**config.mk**
```make
export PLATFORM = asap7
export DESIGN_NAME = smg_scan_decoder
export DESIGN_NICKNAME = d
export VERILOG_FILES = /design/src/rtl/smg_scan_decoder.sv
export SDC_FILE = /design/constraint.sdc
export NUM_CORES = 1
export LEC_CHECK = 0
export BUFFER_PORTS_ARGS = -buffer_cell BUFx2_ASAP7_75t_R
export CAP_MARGIN = 20
export CELL_PAD_IN_SITES_DETAIL_PLACEMENT = 1
export CELL_PAD_IN_SITES_GLOBAL_PLACEMENT = 1
export CORE_MARGIN = 1.2
export CORE_UTILIZATION = 51
export CORNER = WC
export DETAILED_ROUTE_END_ITERATION = 16
export MAX_ROUTING_LAYER = M5
export PLACE_DENSITY_LB_ADDON = 0.1
export SLEW_MARGIN = 40
export SYNTH_ARGS = -nofsm -noshare
export SYNTH_HDL_FRONTEND = slang
export SYNTH_SLANG_ARGS = --single-unit
```
**constraint.sdc**
```tcl
# times in ps, capacitances in fF
create_clock -name clk -period 760 [get_ports clk]
set_input_delay 38 -clock clk [delete_from_list [all_inputs] [get_ports clk]]
set_output_delay 38 -clock clk [all_outputs]
set_load 0.5 [all_outputs]
```
**src/rtl/smg_scan_decoder.sv**
```systemverilog
// -----------------------------------------------------------------------------
// smg_scan_decoder
//
// Decodes a two-digit, time-multiplexed, active-low seven-segment bus back into
// hex digit values. The bus is synchronised, and each digit phase must hold
// still for SETTLE_CYC cycles before it is latched. Each phase is latched at
// most once. Each digit carries a valid bit and a staleness timeout.
//
// Parameters
//   SETTLE_CYC   cycles a phase must hold unchanged before latching (2..255)
//   TIMEOUT_CYC  cycles without a good latch before a digit goes stale
//                (2..2^20-1)
//
// Ports
//   clk       in   system clock
//   rst_n     in   asynchronous active-low reset
//   sm_dat    in   [7:0] segment bus, active-low, bit7..0 = a,b,c,d,e,f,g,dp
//   sm_sel    in   [1:0] digit select, one-hot: 01 = ones, 10 = tens
//   err_clr   in   synchronous clear of pat_err
//   digit0    out  [3:0] decoded ones digit
//   digit1    out  [3:0] decoded tens digit
//   dig_vld   out  [1:0] per-digit valid
//   stale     out  [1:0] per-digit timeout flag
//   upd       out  one-cycle pulse when a digit value or valid bit changes
//   pat_err   out  sticky flag: an unrecognised pattern was latched
//   bin_val   out  [6:0] digit1*10+digit0, 127 when invalid or non-decimal
//                  (present only when SMG_BIN_OUT_EN is defined)
//
// Optional feature macro: SMG_BIN_OUT_EN
// -----------------------------------------------------------------------------
module smg_scan_decoder #(
    parameter int unsigned SETTLE_CYC  = 16,
    parameter int unsigned TIMEOUT_CYC = 200_000
) (
    input  logic       clk,
    input  logic       rst_n,
    input  logic [7:0] sm_dat,
    input  logic [1:0] sm_sel,
    input  logic       err_clr,
    output logic [3:0] digit0,
    output logic [3:0] digit1,
    output logic [1:0] dig_vld,
    output logic [1:0] stale,
    output logic       upd,
    output logic       pat_err
`ifdef SMG_BIN_OUT_EN
    ,
    output logic [6:0] bin_val
`endif
);

    localparam int unsigned  NUM_DIG     = 2;
    localparam logic [7:0]   SETTLE_LAST = 8'(SETTLE_CYC - 1);
    localparam logic [19:0]  TO_LAST     = 20'(TIMEOUT_CYC - 1);
    localparam logic [19:0]  TO_SAT      = 20'(TIMEOUT_CYC);

    // Returns {ok, value}; bits are a..g, active-low.
    function automatic logic [4:0] seg_decode(input logic [6:0] seg);
        logic [4:0] r;
        r = 5'b0_0000;
        case (seg)
            7'b0000001: r = {1'b1, 4'h0};
            7'b1001111: r = {1'b1, 4'h1};
            7'b0010010: r = {1'b1, 4'h2};
            7'b0000110: r = {1'b1, 4'h3};
            7'b1001100: r = {1'b1, 4'h4};
            7'b0100100: r = {1'b1, 4'h5};
            7'b0100000: r = {1'b1, 4'h6};
            7'b0001111: r = {1'b1, 4'h7};
            7'b0000000: r = {1'b1, 4'h8};
            7'b0000100: r = {1'b1, 4'h9};
            7'b0001000: r = {1'b1, 4'hA};
            7'b1100000: r = {1'b1, 4'hB};
            7'b0110001: r = {1'b1, 4'hC};
            7'b1000010: r = {1'b1, 4'hD};
            7'b0110000: r = {1'b1, 4'hE};
            7'b0111000: r = {1'b1, 4'hF};
            default:    r = 5'b0_0000;
        endcase
        return r;
    endfunction

    // -------------------------------------------------------------------------
    // Two-flop synchroniser for the asynchronous display bus
    // -------------------------------------------------------------------------
    logic [1:0] sel_s1_q, sel_s_q;
    logic [7:0] dat_s1_q, dat_s_q;

    always_ff @(posedge clk or negedge rst_n) begin
        if (!rst_n) begin
            sel_s1_q <= 2'b00;
            sel_s_q  <= 2'b00;
            dat_s1_q <= 8'h00;
            dat_s_q  <= 8'h00;
        end else begin
            sel_s1_q <= sm_sel;
            sel_s_q  <= sel_s1_q;
            dat_s1_q <= sm_dat;
            dat_s_q  <= dat_s1_q;
        end
    end

    // -------------------------------------------------------------------------
    // Phase tracking FSM
    // -------------------------------------------------------------------------
    typedef enum logic [1:0] {
        WAIT_SEL = 2'd0,
        SETTLE   = 2'd1,
        LATCH    = 2'd2,
        HOLD     = 2'd3
    } state_t;

    state_t     state_q, state_d;
    logic [1:0] sel_q, sel_d;
    logic [7:0] dat_q, dat_d;
    logic [7:0] cnt_q, cnt_d;

    always_ff @(posedge clk or negedge rst_n) begin
        if (!rst_n) begin
            state_q <= WAIT_SEL;
            sel_q   <= 2'b00;
            dat_q   <= 8'h00;
            cnt_q   <= 8'h00;
        end else begin
            state_q <= state_d;
            sel_q   <= sel_d;
            dat_q   <= dat_d;
            cnt_q   <= cnt_d;
        end
    end

    always_comb begin
        state_d = state_q;
        sel_d   = sel_q;
        dat_d   = dat_q;
        cnt_d   = cnt_q;
        case (state_q)
            WAIT_SEL: begin
                // 00 (blanking) and 11 (bus fight) never open a phase
                if (sel_s_q == 2'b01 || sel_s_q == 2'b10) begin
                    sel_d   = sel_s_q;
                    dat_d   = dat_s_q;
                    cnt_d   = 8'h00;
                    state_d = SETTLE;
                end
            end
            SETTLE: begin
                // Select change aborts; data change restarts the settle window
                // (dp included, so a flickering dp also delays the latch).
                if (sel_s_q != sel_q) begin
                    state_d = WAIT_SEL;
                end else if (dat_s_q != dat_q) begin
                    dat_d = dat_s_q;
                    cnt_d = 8'h00;
                end else if (cnt_q == SETTLE_LAST) begin
                    state_d = LATCH;
                end else begin
                    cnt_d = cnt_q + 8'd1;
                end
            end
            LATCH: begin
                state_d = HOLD;
            end
            HOLD: begin
                if (sel_s_q != sel_q) begin
                    state_d = WAIT_SEL;
                end
            end
            default: begin
                state_d = WAIT_SEL;
            end
        endcase
    end

    // -------------------------------------------------------------------------
    // Digit registers, valid/stale flags and timeout counters
    // -------------------------------------------------------------------------
    logic                        latch_go;
    logic                        dec_ok;
    logic [3:0]                  dec_val;
    logic [NUM_DIG-1:0][3:0]     dig_q, dig_d;
    logic [NUM_DIG-1:0]          vld_q, vld_d;
    logic [NUM_DIG-1:0]          stale_q, stale_d;
    logic [NUM_DIG-1:0][19:0]    to_q, to_d;
    logic                        upd_q, upd_d;
    logic                        pat_err_q, pat_err_d;

    assign latch_go          = (state_q == LATCH);
    assign {dec_ok, dec_val} = seg_decode(dat_q[7:1]);

    always_ff @(posedge clk or negedge rst_n) begin
        if (!rst_n) begin
            dig_q     <= '0;
            vld_q     <= '0;
            stale_q   <= '0;
            to_q      <= '0;
            upd_q     <= 1'b0;
            pat_err_q <= 1'b0;
        end else begin
            dig_q     <= dig_d;
            vld_q     <= vld_d;
            stale_q   <= stale_d;
            to_q      <= to_d;
            upd_q     <= upd_d;
            pat_err_q <= pat_err_d;
        end
    end

    always_comb begin
        dig_d     = dig_q;
        vld_d     = vld_q;
        stale_d   = stale_q;
        to_d      = to_q;
        upd_d     = 1'b0;
        // set beats clear when both happen in the same cycle
        pat_err_d = (pat_err_q & ~err_clr) | (latch_go & ~dec_ok);
        for (int i = 0; i < NUM_DIG; i++) begin
            if (latch_go && sel_q[i] && dec_ok) begin
                // a good latch overrides a timeout landing in the same cycle
                if (!vld_q[i] || (dig_q[i] != dec_val)) begin
                    upd_d = 1'b1;
                end
                dig_d[i]   = dec_val;
                vld_d[i]   = 1'b1;
                stale_d[i] = 1'b0;
                to_d[i]    = 20'd0;
            end else if (to_q[i] == TO_LAST) begin
                // counter reaches TIMEOUT_CYC this edge and then saturates,
                // so the stale event (and its upd pulse) fires only once
                to_d[i]    = TO_SAT;
                stale_d[i] = 1'b1;
                vld_d[i]   = 1'b0;
                upd_d      = 1'b1;
            end else if (to_q[i] != TO_SAT) begin
                to_d[i] = to_q[i] + 20'd1;
            end
        end
    end

    assign digit0  = dig_q[0];
    assign digit1  = dig_q[1];
    assign dig_vld = vld_q;
    assign stale   = stale_q;
    assign upd     = upd_q;
    assign pat_err = pat_err_q;

`ifdef SMG_BIN_OUT_EN
    // -------------------------------------------------------------------------
    // Binary value, computed from next-state digits so it moves with upd
    // -------------------------------------------------------------------------
    logic [6:0] bin_q, bin_d;

    always_comb begin
        bin_d = 7'd127;
        if (vld_d == 2'b11 && dig_d[0] <= 4'd9 && dig_d[1] <= 4'd9) begin
            bin_d = ({3'b000, dig_d[1]} * 7'd10) + {3'b000, dig_d[0]};
        end
    end

    always_ff @(posedge clk or negedge rst_n) begin
        if (!rst_n) begin
            bin_q <= 7'd127;
        end else begin
            bin_q <= bin_d;
        end
    end

    assign bin_val = bin_q;
`endif

endmodule
```
**asap7_excerpts/config.mk**
```make
# Excerpt of asap7/config.mk
# A value set with ?= is a default, which the design's own settings replace.
export DONT_USE_CELLS          = *x1p*_ASAP7* *xp*_ASAP7*
export DONT_USE_CELLS          += SDF* ICG*
export IO_PLACER_H             ?= M4
export IO_PLACER_V             ?= M5
export PLACE_DENSITY ?= 0.60
export MIN_ROUTING_LAYER       ?= M2
export MIN_CLK_ROUTING_LAYER   ?= M4
export MAX_ROUTING_LAYER       ?= M7
```
**asap7_excerpts/tech.lef**
```lef
# Excerpt of asap7/lef/asap7_tech_1x_201209.lef
LAYER M2
  TYPE ROUTING ;
  DIRECTION HORIZONTAL ;
  WIDTH 0.018 ;
  PITCH 0.045 0.036 ;
END M2
LAYER M3
  TYPE ROUTING ;
  DIRECTION VERTICAL ;
  PITCH 0.036 ;
  WIDTH 0.018 ;
END M3
LAYER M4
  TYPE ROUTING ;
  DIRECTION HORIZONTAL ;
  PITCH 0.048 ;
  WIDTH 0.024 ;
END M4
LAYER M5
  TYPE ROUTING ;
  DIRECTION VERTICAL ;
  PITCH 0.048 ;
  WIDTH 0.024 ;
END M5
LAYER M6
  TYPE ROUTING ;
  DIRECTION HORIZONTAL ;
  PITCH 0.064 ;
  WIDTH 0.032 ;
END M6
LAYER M7
  TYPE ROUTING ;
  DIRECTION VERTICAL ;
  PITCH 0.064 ;
  WIDTH 0.032 ;
  TYPE ROUTING ;
  DIRECTION VERTICAL ;
END M7
# Excerpt of asap7/lef/asap7sc7p5t_28_R_1x_220121a.lef
SITE asap7sc7p5t
  CLASS CORE ;
  SIZE 0.054 BY 0.270 ;
END asap7sc7p5t
```
**asap7_excerpts/setRC.tcl**
```tcl
# Excerpt of asap7/setRC.tcl
# kohm/um and fF/um, for estimates until the routed wires are extracted.
set_layer_rc -layer M2 -resistance 4.62311E-02 -capacitance 1.84542E-01
set_layer_rc -layer M3 -resistance 3.63251E-02 -capacitance 1.53955E-01
set_layer_rc -layer M4 -resistance 2.03083E-02 -capacitance 1.89434E-01
set_layer_rc -layer M5 -resistance 1.93005E-02 -capacitance 1.71593E-01
set_layer_rc -layer M6 -resistance 1.18619E-02 -capacitance 1.76146E-01
set_layer_rc -layer M7 -resistance 1.25311E-02 -capacitance 1.47030E-01
set_wire_rc -signal -resistance 3.23151E-02 -capacitance 1.73323E-01
set_wire_rc -clock -resistance 5.13971E-02 -capacitance 1.44549E-01
```
**asap7_excerpts/cells.lib**
```liberty
/* Excerpt of the cell library that the flow read, with its values unchanged. Cells: for some kinds
   of gate, the type with the most instances after synthesis of run 1. It also covers part of the
   worst setup path after synthesis of run 1. Some of that path's arcs have their delay table, with
   only the index points near the path's slews and loads. Of an arc's conditions, only those that
   set its delay on the path are kept. All files have the units and conditions of the first.
   Everything else is left out. */
/* asap7/lib/NLDM/asap7sc7p5t_INVBUF_RVT_SS_nldm_220122.lib.gz */
library (asap7sc7p5t_INVBUF_RVT_SS_nldm_211120) {
  delay_model : table_lookup;
  capacitive_load_unit (1,ff);
  leakage_power_unit : "1pW";
  time_unit : "1ps";
  voltage_unit : "1V";
  input_threshold_pct_fall : 50;
  input_threshold_pct_rise : 50;
  nom_temperature : 100;
  nom_voltage : 0.63;
  output_threshold_pct_fall : 50;
  output_threshold_pct_rise : 50;
  slew_lower_threshold_pct_fall : 10;
  slew_lower_threshold_pct_rise : 10;
  slew_upper_threshold_pct_fall : 90;
  slew_upper_threshold_pct_rise : 90;
  operating_conditions (PVT_0P63V_100C) {
    process : 1;
    temperature : 100;
    voltage : 0.63;
  }
  cell (INVx1_ASAP7_75t_R) {
    area : 0.04374;
    leakage_power () {
      value : 707.158;
    }
    pin (Y) {
      direction : output;
      function : "!A";
    }
    pin (A) {
      direction : input;
      capacitance : 0.578766;
    }
  }
}
/* asap7/lib/NLDM/asap7sc7p5t_SEQ_RVT_SS_nldm_220123.lib */
library (asap7sc7p5t_SEQ_RVT_SS_nldm_220123) {
  lu_table_template (delay_template_7x7) {
    variable_1 : input_net_transition;
    variable_2 : total_output_net_capacitance;
  }
  cell (DFFASRHQNx1_ASAP7_75t_R) {
    area : 0.37908;
    leakage_power () {
      value : 4004.39;
    }
    pin (QN) {
      direction : output;
      function : "IQN";
      timing () {
        related_pin : "CLK";
        timing_sense : non_unate;
        timing_type : rising_edge;
        cell_fall (delay_template_7x7) {
          index_1 ("5, 10");
          index_2 ("1.44, 2.88, 5.76");
          values ( \
            "89.6984, 103.894, 124.444", \
            "91.5516, 105.75, 126.286" \
          );
        }
      }
    }
    pin (CLK) {
      direction : input;
      capacitance : 0.433982;
    }
    pin (D) {
      direction : input;
      capacitance : 0.527811;
    }
    pin (RESETN) {
      direction : input;
      capacitance : 0.704025;
    }
    pin (SETN) {
      direction : input;
      capacitance : 1.02641;
    }
    ff (IQN,IQNN) {
      clear : "!SETN";
      clocked_on : "CLK";
      next_state : "!D";
      preset : "!RESETN";
    }
  }
}
/* asap7/lib/NLDM/asap7sc7p5t_SIMPLE_RVT_SS_nldm_211120.lib.gz */
library (asap7sc7p5t_SIMPLE_RVT_SS_nldm_211120) {
  lu_table_template (delay_template_7x7_x1) {
    variable_1 : input_net_transition;
    variable_2 : total_output_net_capacitance;
  }
  cell (AND2x4_ASAP7_75t_R) {
    area : 0.1458;
    pin (Y) {
      direction : output;
      function : "(A * B)";
      timing () {
        related_pin : "B";
        timing_sense : positive_unate;
        timing_type : combinational;
        cell_rise (delay_template_7x7_x1) {
          index_1 ("10, 20");
          index_2 ("2.88, 5.76, 11.52");
          values ( \
            "28.371, 33.9928, 43.9533", \
            "31.7077, 37.3114, 47.2811" \
          );
        }
      }
    }
    pin (A) {
      direction : input;
      capacitance : 0.952813;
    }
    pin (B) {
      direction : input;
      capacitance : 0.914873;
    }
  }
  cell (AND3x1_ASAP7_75t_R) {
    area : 0.08748;
    leakage_power () {
      value : 1507.8;
    }
    pin (Y) {
      direction : output;
      function : "(A * B * C)";
    }
    pin (A) {
      direction : input;
      capacitance : 0.548668;
    }
    pin (B) {
      direction : input;
      capacitance : 0.511133;
    }
    pin (C) {
      direction : input;
      capacitance : 0.510343;
    }
  }
  cell (NAND2x1_ASAP7_75t_R) {
    area : 0.08748;
    leakage_power () {
      value : 1019.9;
    }
    pin (Y) {
      direction : output;
      function : "(!A) + (!B)";
    }
    pin (A) {
      direction : input;
      capacitance : 0.924899;
    }
    pin (B) {
      direction : input;
      capacitance : 0.924444;
    }
  }
  cell (OR4x1_ASAP7_75t_R) {
    area : 0.10206;
    pin (Y) {
      direction : output;
      function : "(A) + (B) + (C) + (D)";
      timing () {
        related_pin : "D";
        timing_sense : positive_unate;
        timing_type : combinational;
        cell_fall (delay_template_7x7_x1) {
          index_1 ("10, 20, 40");
          index_2 ("0.72, 1.44");
          values ( \
            "57.9101, 64.2198", \
            "59.705, 66.0229", \
            "62.8918, 69.2171" \
          );
        }
      }
    }
    pin (A) {
      direction : input;
      capacitance : 0.553988;
    }
    pin (B) {
      direction : input;
      capacitance : 0.50988;
    }
    pin (C) {
      direction : input;
      capacitance : 0.505853;
    }
    pin (D) {
      direction : input;
      capacitance : 0.524946;
    }
  }
  cell (OR5x2_ASAP7_75t_R) {
    area : 0.13122;
    pin (Y) {
      direction : output;
      function : "(A) + (B) + (C) + (D) + (E)";
      timing () {
        related_pin : "E";
        timing_sense : positive_unate;
        timing_type : combinational;
        cell_fall (delay_template_7x7_x1) {
          index_1 ("20, 40, 80, 160");
          index_2 ("1.44, 2.88, 5.76, 11.52");
          values ( \
            "89.7898, 97.9336, 110.562, 130.399", \
            "92.9012, 101.055, 113.648, 133.509", \
            "98.0147, 106.168, 118.725, 138.522", \
            "105.283, 113.643, 126.446, 146.529" \
          );
        }
      }
    }
    pin (A) {
      direction : input;
      capacitance : 0.482378;
    }
    pin (B) {
      direction : input;
      capacitance : 0.432073;
    }
    pin (C) {
      direction : input;
      capacitance : 0.430421;
    }
    pin (D) {
      direction : input;
      capacitance : 0.432765;
    }
    pin (E) {
      direction : input;
      capacitance : 0.470521;
    }
  }
  cell (XOR2x2_ASAP7_75t_R) {
    area : 0.16038;
    pin (Y) {
      direction : output;
      function : "(A * !B) + (!A * B)";
      timing () {
        related_pin : "B";
        timing_sense : negative_unate;
        timing_type : combinational;
        when : "A";
        cell_rise (delay_template_7x7_x1) {
          index_1 ("20, 40");
          index_2 ("1.44, 2.88");
          values ( \
            "53.2917, 59.2748", \
            "59.9333, 65.8999" \
          );
        }
      }
    }
    pin (A) {
      direction : input;
      capacitance : 0.847255;
    }
    pin (B) {
      direction : input;
      capacitance : 0.901156;
    }
  }
}
```
# The excerpt's cells in the synthesized netlist of run 1
# lib_cell count total_area_um2
set synth_cell_usage {}
lappend synth_cell_usage {DFFASRHQNx1 94 35.634}
lappend synth_cell_usage {AND3x1 49 4.287}
lappend synth_cell_usage {INVx1 49 2.143}
lappend synth_cell_usage {NAND2x1 37 3.237}
lappend synth_cell_usage {XOR2x2 17 2.726}
lappend synth_cell_usage {OR4x1 10 1.021}
lappend synth_cell_usage {OR5x2 3 0.394}
lappend synth_cell_usage {AND2x4 1 0.146}
lappend synth_cell_usage {{types not in the excerpt (27)} 192 19.843}
lappend synth_cell_usage {{all cells} 452 69.430}

# Slew, load and delay along the worst setup path after synthesis of run 1
# Ideal clock, no wire load.
dict set report synth_path_start {
  path_kind {reg2reg}
  launch_clock_arrival_ps 0.0
}
# lib_cell pins edges input_transition_ps output_load_fF cell_delay_ps
set synth_arcs {}
lappend synth_arcs {DFFASRHQNx1 {CLK to QN} {rise to fall} 0.0 3.70 107.9}
lappend synth_arcs {OR5x2 {E to Y} {fall to fall} 67.7 2.38 101.8}
lappend synth_arcs {OR5x2 {E to Y} {fall to fall} 38.4 2.89 100.9}
lappend synth_arcs {OR5x2 {E to Y} {fall to fall} 41.4 2.87 101.2}
lappend synth_arcs {OR4x2 {D to Y} {fall to fall} 41.3 2.44 81.9}
lappend synth_arcs {OR4x1 {D to Y} {fall to fall} 33.7 1.40 67.8}
lappend synth_arcs {XOR2x2 {B to Y} {fall to rise} 30.1 0.91 54.5}
lappend synth_arcs {AND2x4 {B to Y} {rise to rise} 16.5 0.53 26.0}
dict set report synth_capture {
  arrival_time_ps 641.8
  required_time_ps 726.8
  slack_ps 85.0
}

==> results of run 1 <==
area by class of cell:
cell class	instances	area share
flip-flops and latches	94	0.436
multi-input cells	290	0.371
repair buffers	71	0.0657
tie cells	94	0.0503
well taps	84	0.0300
inverters	49	0.0262
clock buffers	14	0.0211
metal layers:
metal	part of all wire	up-vias	track usage
M6	0	0	-
M7	0	-	-
M2	0.39	2635	0.187
M4	0.052	24	0.0183
M1	-	1758	-
M5	0.018	0	0.0236
M3	0.54	178	0.175
stage by stage:
stage               std cells  worst slack [ps]
finish                    696              72.4
floorplan                 545              85.0
global placement          645              83.6
CTS                       693              72.5
detailed placement        645              75.7
global route              696              60.3
cells in the final DEF, fill, tap and decap left out:
cell type    instances
DFFASRHQNx1         94
TIEHIx1             94
BUFx2               67
INVx1               49
AND3x1              49
NAND2x1             37
OR3x1               23
AND2x2              21
AND4x1              20
XOR2x2              17
AO21x1              13
XNOR2x2             13
OA21x2              12
OR2x2               12
AOI21x1             11
OR4x1               10
OAI21x1             10
BUFx4                9
NOR2x1               8
OR5x1                5
OA211x2              4
BUFx8                4
AND5x1               3
AO221x1              3
OR5x2                3
OR2x4                3
BUFx3                3
AO22x1               2
OAI22x1              2
NOR3x1               1
AO32x1               1
AOI22x1              1
AOI211x1             1
AND4x2               1
OR4x2                1
AND2x4               1
XNOR2x1              1
AOI221x1             1
BUFx10               1
BUFx5                1
worst min path at each step:
| stage | startpoint | to | slack (ps) | depth (start not counted) |
|---|---|---|---|---|
| after floorplan | rst_n | cnt_q[0] | 10 | 0 |
| after global routing | sm_sel[1] | sel_s1_q[1] | 12 | 4 |
| after global placement | sm_sel[1] | sel_s1_q[1] | 45 | 1 |
| after detailed placement | sm_dat[0] | dat_s1_q[0] | 45 | 1 |
| after CTS | rst_n | to_q[35] | 4 | 3 |
| final | sm_dat[5] | dat_s1_q[5] | 18 | 4 |
sequential cells by signal, summed over array words and instances, names as in the netlist, 2 cells and up:
register  flops
sel_s1_q      2
cnt_q         8
to_q         40
dat_s1_q      8
dig_vld       2
state_q       2
digit1        4
dat_q         8
dat_s_q       8
stale         2
sel_s_q       2
digit0        4
sel_q         2
synthesized netlist by cell type, drive strengths merged, types with 12 or more instances:
cell / n / area [um^2]
OR3: 23 / 2.01
XNOR2: 14 / 2.26
INV: 49 / 2.14
AND4: 21 / 2.16
AO21: 13 / 1.14
XOR2: 17 / 2.73
OA21: 12 / 1.22
AND3: 49 / 4.29
NAND2: 37 / 3.24
OR2: 15 / 1.40
BUF: 18 / 1.31
DFFASRHQN: 94 / 35.6
AND2: 22 / 1.98
report_power, final:
part           internal, mW  switching (mW)  total [mW]
Clock                0.0323          0.0347      0.0670
Combinational        0.0770          0.0643       0.142
Sequential            0.125          0.0370       0.163
Total                 0.235           0.136       0.371
worst reg2reg max path: stages (launching register included):
cell and delay (ps):
DFFASRHQNx1 123, OR5x2 96, OR5x2 103, OR5x2 104, OR4x2 85, OR4x1 70
XOR2x2 56, AND2x4 26
kinds of logic after synthesis:
group | after synthesis | synth area share
AO/OA/AOI/OAI | 61 | 0.0995
AND/OR/NAND/NOR | 198 | 0.265
buffers and inverters | 67 | 0.0498
other | 1 | 0.000630
XOR/XNOR | 31 | 0.0718
flip-flops | 94 | 0.513
what timing repair did:
| item | 4_1_cts | 5_1_grt |
|---|---|---|
| hold buffers | 34 | 1 |
| setup buffers | 0 | 0 |
| hold endpoints to repair | 70 | 3 |
==> impl_metrics.toml, run 1 <==
[yosys]
syn-cell-area_um2 = 69.4
ys_types = 35
ys_warn_count = 1
ys.flop_type = "DFFASRHQNx1"
yosysSeqAreaShare = 0.513
avgSynthCellArea_um2 = 0.154
async_reset_ff_frac = 1.00
yosys_register_bits = 94
synthesis.instances = 452

[setup_path]
setup.worst_path.end = "to_q[39]"
slowest_delay_ps = 123
worstPathArrival_ps = 757
path_buf_inv = 0
timing.rr.start = "to_q[21]"
start_kind = "flip-flop"
path_common_cell = "OR5x2"
startpoint = "to_q[21]"
r2r_cells = 7
critical_path.top_delay_family = "simple AND/OR/NAND/NOR gates"
reg2reg_to = "to_q[39]"
cp.depth = 7
cp_cell_sequence = "OR5x2, OR5x2, OR5x2, OR4x2, OR4x1, XOR2x2, AND2x4"
end_kind = "flip-flop"
r2r_slack_ps = 72
cp_slowest_cell = "DFFASRHQNx1"
worstSetupPathType = "reg2reg"
cp.required_ps = 829
worstPathMaxFanout = 5

[drt]
drt-initial-drc-count = 129
num_vias = 4595
drt_pass1_iterations = 3
drc_errors = 0
route.m4.wl_um = 67
wirelength_mm = 1.28
wl_per_cell_um = 1.84
m3_length_um = 690
ant_nets = 0
viasPerCell = 6.60
wl_m2_um = 497

[cells_and_area]
insertedDiodeCount = 0
fillCellCount = 951
multi_input_area_um2 = 30.3
regArea_um2 = 35.6
drive_above_1_share = 0.283
nNetsFinal = 622
syn2layout_area_growth_pct = 17.7
final_area_um2 = 81.7
utilization = 0.621

[min_path]
hold_path.class = "in2reg"

[sta]
fin_crit_sh = 0.905
max_slew_margin = 0.449
fmax_ghz = 1.45
finalSetupViolations = 0
skew_ps = 6.62
whs_ps = 18.1
timing.final.hold_violations = 0
worst_pin_slew_ps = 176
rsz0062_at_grt = "false"
fin_setup_tns_ps = 0
slew_violations = 0
layout_min_cycle_time_ps = 688

[pwr]
power_density_nw_per_um2 = 4550
peakVddDrop_mv = 1.49
leakage_nw = 797
power_mw = 0.371

[cts]
cts_max_path_buffers = 2
htreeDepth = 3
clkTransAtPathRegs_ps = 39
numCtsBuffers = 9
root_buffer = "BUFx4"
cts_tree = "built"
insertion_delay_ps = 94
cts.sinks = 94

[die]
rows = 42
core-area_um2 = 132
die_area_um2 = 198
start_util = 0.527
die_height_um = 14.1
io_pins = 27
die_w_um = 14.1

[global_route]
grt_pass1_wl_mm = 2.13
grt_max_degree = 60
grt_usage = 0.108
grt_overflow_total = 0
grt_pass1_vias = 4410

[job]
drv_cap = 0

[outcome]
outcome = "finished, final reports clean"

[placement]
io_buffers = 26
placed_area_um2 = 77.2
globalplace.congestion = 0.614
dpl.hpwl_um = 903
(Power assumes the default switching activity.)
==> run 2, diff against run 1 <==
GPL_TIMING_DRIVEN = 0   (was unset)
MAX_ROUTING_LAYER = unset   (was M5)
==> run 2 against run 1 <==
Against the previous run: via count grew 1.8%; core utilization grew 0.81 points; sequential power shrank 7%; sequential share of layout area shrank 0.56 points; routed wire length grew 2.0%; die area is the same; final area grew 1.3%; register-to-register slack lost 19 ps; critical endpoint unchanged; largest cell class unchanged; highest routed layer unchanged.
==> impl_metrics.toml, run 2 (same netlist as run 1, synthesis figures left out) <==
[sta]
finalSetupViolations = 0
rsz0062_at_grt = "false"
layout_min_cycle_time_ps = 707
fmax_ghz = 1.41
fin_crit_sh = 0.930
skew_ps = 7.45
worst_slack_ps = 53.1
whs_ps = 12.9
worst_pin_slew_ps = 106
max_slew_margin = 0.667
slew_violations = 0
fin_setup_tns_ps = 0
timing.final.hold_violations = 0

[cts]
ctsHoldBuffers = 34
insertion_delay_ps = 94
postCtsSetupRepairBufs = 0
cts.sinks = 94
numCtsBuffers = 9
htreeDepth = 3
cts_tree = "built"
root_buffer = "BUFx4"
cts-resized-gates = 0
cts_max_path_buffers = 2
clkTransAtPathRegs_ps = 37

[cells_and_area]
drive_above_1_share = 0.292
fillCellCount = 975
syn2layout_area_growth_pct = 19.2
utilization = 0.629
insertedDiodeCount = 0
top_register = "to_q"
final_cells = 704
largest_reg_flops = 40
final_area_um2 = 82.8
final_cell_mix = "DFFASRHQNx1 (94), TIEHIx1 (94), BUFx2 (78), INVx1 (49), AND3x1 (49)"
nNetsFinal = 631

[setup_path]
path_buf_inv = 0
cp_cell_sequence = "OR5x2, OR5x2, OR5x2, OR4x2, OR4x1, XOR2x2, AND2x4"
r2r_cells = 7
timing.rr.start = "to_q[20]"
reg2reg_to = "to_q[39]"
end_kind = "flip-flop"
cp.required_ps = 825
path_common_cell = "OR5x2"
start_kind = "flip-flop"
worstPathArrival_ps = 772
cp_slowest_cell = "DFFASRHQNx1"
worstSetupPathType = "reg2reg"
critical_path.top_delay_family = "simple AND/OR/NAND/NOR gates"
r2r_slack_ps = 53
slowest_delay_ps = 127
worstPathMaxFanout = 6

[drt]
ant_nets = 0
drt-initial-drc-count = 86
wirelength_mm = 1.30
viasPerCell = 6.64
num_vias = 4676
drt_pass1_iterations = 4
wl_per_cell_um = 1.85
drc_errors = 0

[die]
die_height_um = 14.1
die_w_um = 14.1
start_util = 0.527
io_pins = 27
rows = 42
die_area_um2 = 198
core-area_um2 = 132

[pwr]
power_density_nw_per_um2 = 4520
leakage_nw = 817
peakVddDrop_mv = 1.82
p_clk_frac = 0.173
swShare = 0.363
p_int_mw = 0.238
switchingPower_mw = 0.136
p_seq_frac = 0.407
power_mw = 0.374
p_comb_frac = 0.421

[global_route]
grt_max_degree = 47
grt_overflow_total = 0
grt_usage = 0.0857
grt_pass1_vias = 4564
grt_pass1_wl_mm = 2.21

[outcome]
outcome = "finished, final reports clean"

[placement]
dpl.hpwl_um = 937
dp_slack_ps = 63.6
placed_area_um2 = 78.7
dp_cells = 657
io_buffers = 26
globalplace.congestion = 0.566

[job]
drv_cap = 0

[min_path]
hold_path.class = "in2async"
==> run 2: cell count changes in the layout (fill, tap and decap cells not counted) <==
cell     previous run  this run
BUFx2              67        78
BUFx3               3         0
BUFx8               4         1
BUFx10              1         3
BUFx16f             0         1
BUFx24              0         1
BUFx5               1         0
==> run 2: power groups by stage <==
stage	combinational, mW	sequential, mW	clock (mW)
6_report	0.157	0.152	0.0645
5_1_grt	0.166	0.154	0.0694
4_1_cts	0.158	0.152	0.0660
3_5_place_dp	0.155	0.155	0
3_3_place_gp	0.151	0.154	0
2_1_floorplan	0.130	0.150	0
==> run 2: metal layers <==
| layer | wire [um] | global-route usage | vias to the layer above |
|---|---|---|---|
| M1 | - | - | 1775 |
| M2 | 479 | 0.187 | 2668 |
| M3 | 707 | 0.188 | 211 |
| M4 | 92 | 0.0183 | 22 |
| M5 | 25 | 0.0236 | 0 |
| M6 | 0 | 0 | 0 |
| M7 | 0 | 0 | - |
==> run 2: how the worst max path moves through the flow <==
stage	from	endpoint	slack [ps]	cells past startpoint
after floorplan	to_q[20]	to_q[39]	85	7
after global placement	to_q[20]	to_q[39]	64	7
after detailed placement	to_q[20]	to_q[39]	64	7
after CTS	to_q[20]	to_q[39]	56	7
after global routing	to_q[20]	to_q[39]	43	7
final	to_q[20]	to_q[39]	53	7
==> run 2: worst min-delay path, cell delays in order <==
cell	delay, ps
BUFx2	19
BUFx2	24
BUFx8	31
BUFx24	36
==> run 2: cell type report <==
cell class                 count  area (um^2)  area share
clock buffer                  13         1.60      0.0194
inverter                      49         2.14      0.0259
tie                           94         4.11      0.0497
tap                           84         2.45      0.0296
timing repair buffer          62         5.23      0.0632
buffer                        18         1.31      0.0159
multi-input combinational    290         30.3       0.366
sequential                    94         35.6       0.430
==> run 3, diff against run 2 <==
CORE_UTILIZATION = 46   (was 51)
==> run 3 against run 2 <==
Against the previous run: global-route usage shrank 1.1 points; non-clock buffer count rose by 1; first-iteration DRC count rose by 2.3%; sequential share of layout area fell by 0.13 points; largest power group unchanged; sequential cell count is the same; core utilization fell by 5.6 points; clock-buffer cell count is 1 higher; highest routed layer unchanged; worst hold slack gained 4.4 ps; total power up 0.52%; final area rose by 0.30%; register-to-register slack worse by 2 ps; critical path depth is the same.
==> impl_metrics.toml, run 3 (same netlist as run 1, synthesis figures left out) <==
[outcome]
outcome = "finished, final reports clean"

[cells_and_area]
syn2layout_area_growth_pct = 19.6
utilization = 0.573
largest_reg_flops = 40
final_area_um2 = 83.0
fillCellCount = 1037
top_register = "to_q"
drive_above_1_share = 0.296
nNetsFinal = 632
insertedDiodeCount = 0
final_cell_mix = "DFFASRHQNx1 (94), TIEHIx1 (94), BUFx2 (80), INVx1 (49), AND3x1 (49)"

[die]
die_area_um2 = 216
io_pins = 27
start_util = 0.479
rows = 44
die_height_um = 14.7
core-area_um2 = 145
die_w_um = 14.7

[sta]
fin_setup_tns_ps = 0
timing.final.hold_violations = 0
worst_slack_ps = 51.0
fmax_ghz = 1.41
rsz0062_at_grt = "false"
whs_ps = 17.3
finalSetupViolations = 0
layout_min_cycle_time_ps = 709
max_slew_margin = 0.546
skew_ps = 6.96
slew_violations = 0
worst_pin_slew_ps = 145
fin_crit_sh = 0.933

[pwr]
leakage_nw = 817
swShare = 0.366
p_comb_frac = 0.417
p_int_mw = 0.238
power_density_nw_per_um2 = 4530
p_seq_frac = 0.404
peakVddDrop_mv = 1.06
p_clk_frac = 0.179
switchingPower_mw = 0.138

[drt]
drt-initial-drc-count = 88
drt_pass1_iterations = 4
num_vias = 4663
viasPerCell = 6.55
ant_nets = 0
wirelength_mm = 1.26
route.m4.wl_um = 71
drc_errors = 0
m3_length_um = 674
wl_m2_um = 483
wl_per_cell_um = 1.77

[cts]
htreeDepth = 3
root_buffer = "BUFx4"
numCtsBuffers = 9
cts.sinks = 94
clkTransAtPathRegs_ps = 40
cts_max_path_buffers = 2
cts_tree = "built"
insertion_delay_ps = 94

[global_route]
grt_pass1_wl_mm = 2.11
grt_max_degree = 39
grt_usage = 0.0749
grt_overflow_total = 0
grt_pass1_vias = 4595

[setup_path]
cp_slowest_cell = "DFFASRHQNx1"
worstSetupPathType = "reg2reg"
r2r_slack_ps = 51
path_buf_inv = 0
startpoint = "to_q[20]"
cp.depth = 7
reg2reg_to = "to_q[39]"
r2r_cells = 7
end_kind = "flip-flop"
slowest_delay_ps = 127
worstPathArrival_ps = 776
cp.required_ps = 827
worstPathMaxFanout = 6
start_kind = "flip-flop"
setup.worst_path.end = "to_q[39]"
cp_cell_sequence = "OR5x2, OR5x2, OR5x2, OR4x2, OR4x1, XOR2x2, AND2x4"
critical_path.top_delay_family = "simple AND/OR/NAND/NOR gates"
timing.rr.start = "to_q[20]"
path_common_cell = "OR5x2"

[placement]
globalplace.congestion = 0.574
io_buffers = 26
dpl.hpwl_um = 931
dp_slack_ps = 62.4
placed_area_um2 = 78.7

[min_path]
hold_path.class = "in2reg"
min_from = "sm_dat[1]"

[job]
drv_cap = 0
run 3: cell count changes in the layout (fill, tap and decap cells not counted), sizes merged:
cell,delta
BUF,+2
INV,+2
run 3: final cells by class:
type                            instances  area [um^2]  share of cell area
Inverter                               49         2.14              0.0258
Clock buffer                           14         1.62              0.0195
Multi-Input combinational cell        290         30.3               0.365
Tap cell                               88         2.57              0.0309
Clock inverter                          2        0.160             0.00193
Tie cell                               94         4.11              0.0495
Sequential cell                        94         35.6               0.429
Buffer                                 18         1.31              0.0158
Timing Repair Buffer                   63         5.19              0.0625
run 3: what timing repair did:
action	4_1_cts	5_1_grt
setup buffers	0	0
hold endpoints to repair	67	2
hold buffers	34	1
gates resized for setup	0	0
run 3: per-layer routing:
metal,up-vias,global-route usage,part of all wire
M1,1781,-,-
M2,2685,0.160,0.38
M3,175,0.162,0.54
M4,22,0.0169,0.056
M5,0,0.0240,0.021
M6,0,0,0
M7,-,0,0
run 3: worst reg2reg max path, stage by stage, from the launching register on:
cell and delay, ps:
DFFASRHQNx1 127, OR5x2 107, OR5x2 104, OR5x2 105, OR4x2 87, OR4x1 70, XOR2x2 55, AND2x4 27
run 3: worst min path at each step:
stage / slack [ps] / end / cells after the start
after CTS: 2 / to_q[25] / 4
after detailed placement: 43 / to_q[24] / 1
after floorplan: 10 / cnt_q[0] / 0
after global routing: 11 / dat_s1_q[1] / 4
after global placement: 45 / sel_s1_q[1] / 1
final: 17 / dat_s1_q[1] / 4
run 3: through the flow:
| stage | cells | power (mW) |
|---|---|---|
| floorplan | 545 | 0.280 |
| global placement | 659 | 0.305 |
| detailed placement | 661 | 0.309 |
| CTS | 711 | 0.378 |
| global route | 712 | 0.392 |
| finish | 712 | 0.376 |
run 3: power groups by stage:
stage | Sequential, mW | Clock (mW) | Combinational (mW)
2_1_floorplan | 0.150 | 0 | 0.130
3_3_place_gp | 0.154 | 0 | 0.151
3_5_place_dp | 0.155 | 0 | 0.155
4_1_cts | 0.152 | 0.0682 | 0.158
5_1_grt | 0.154 | 0.0720 | 0.166
6_report | 0.152 | 0.0672 | 0.157
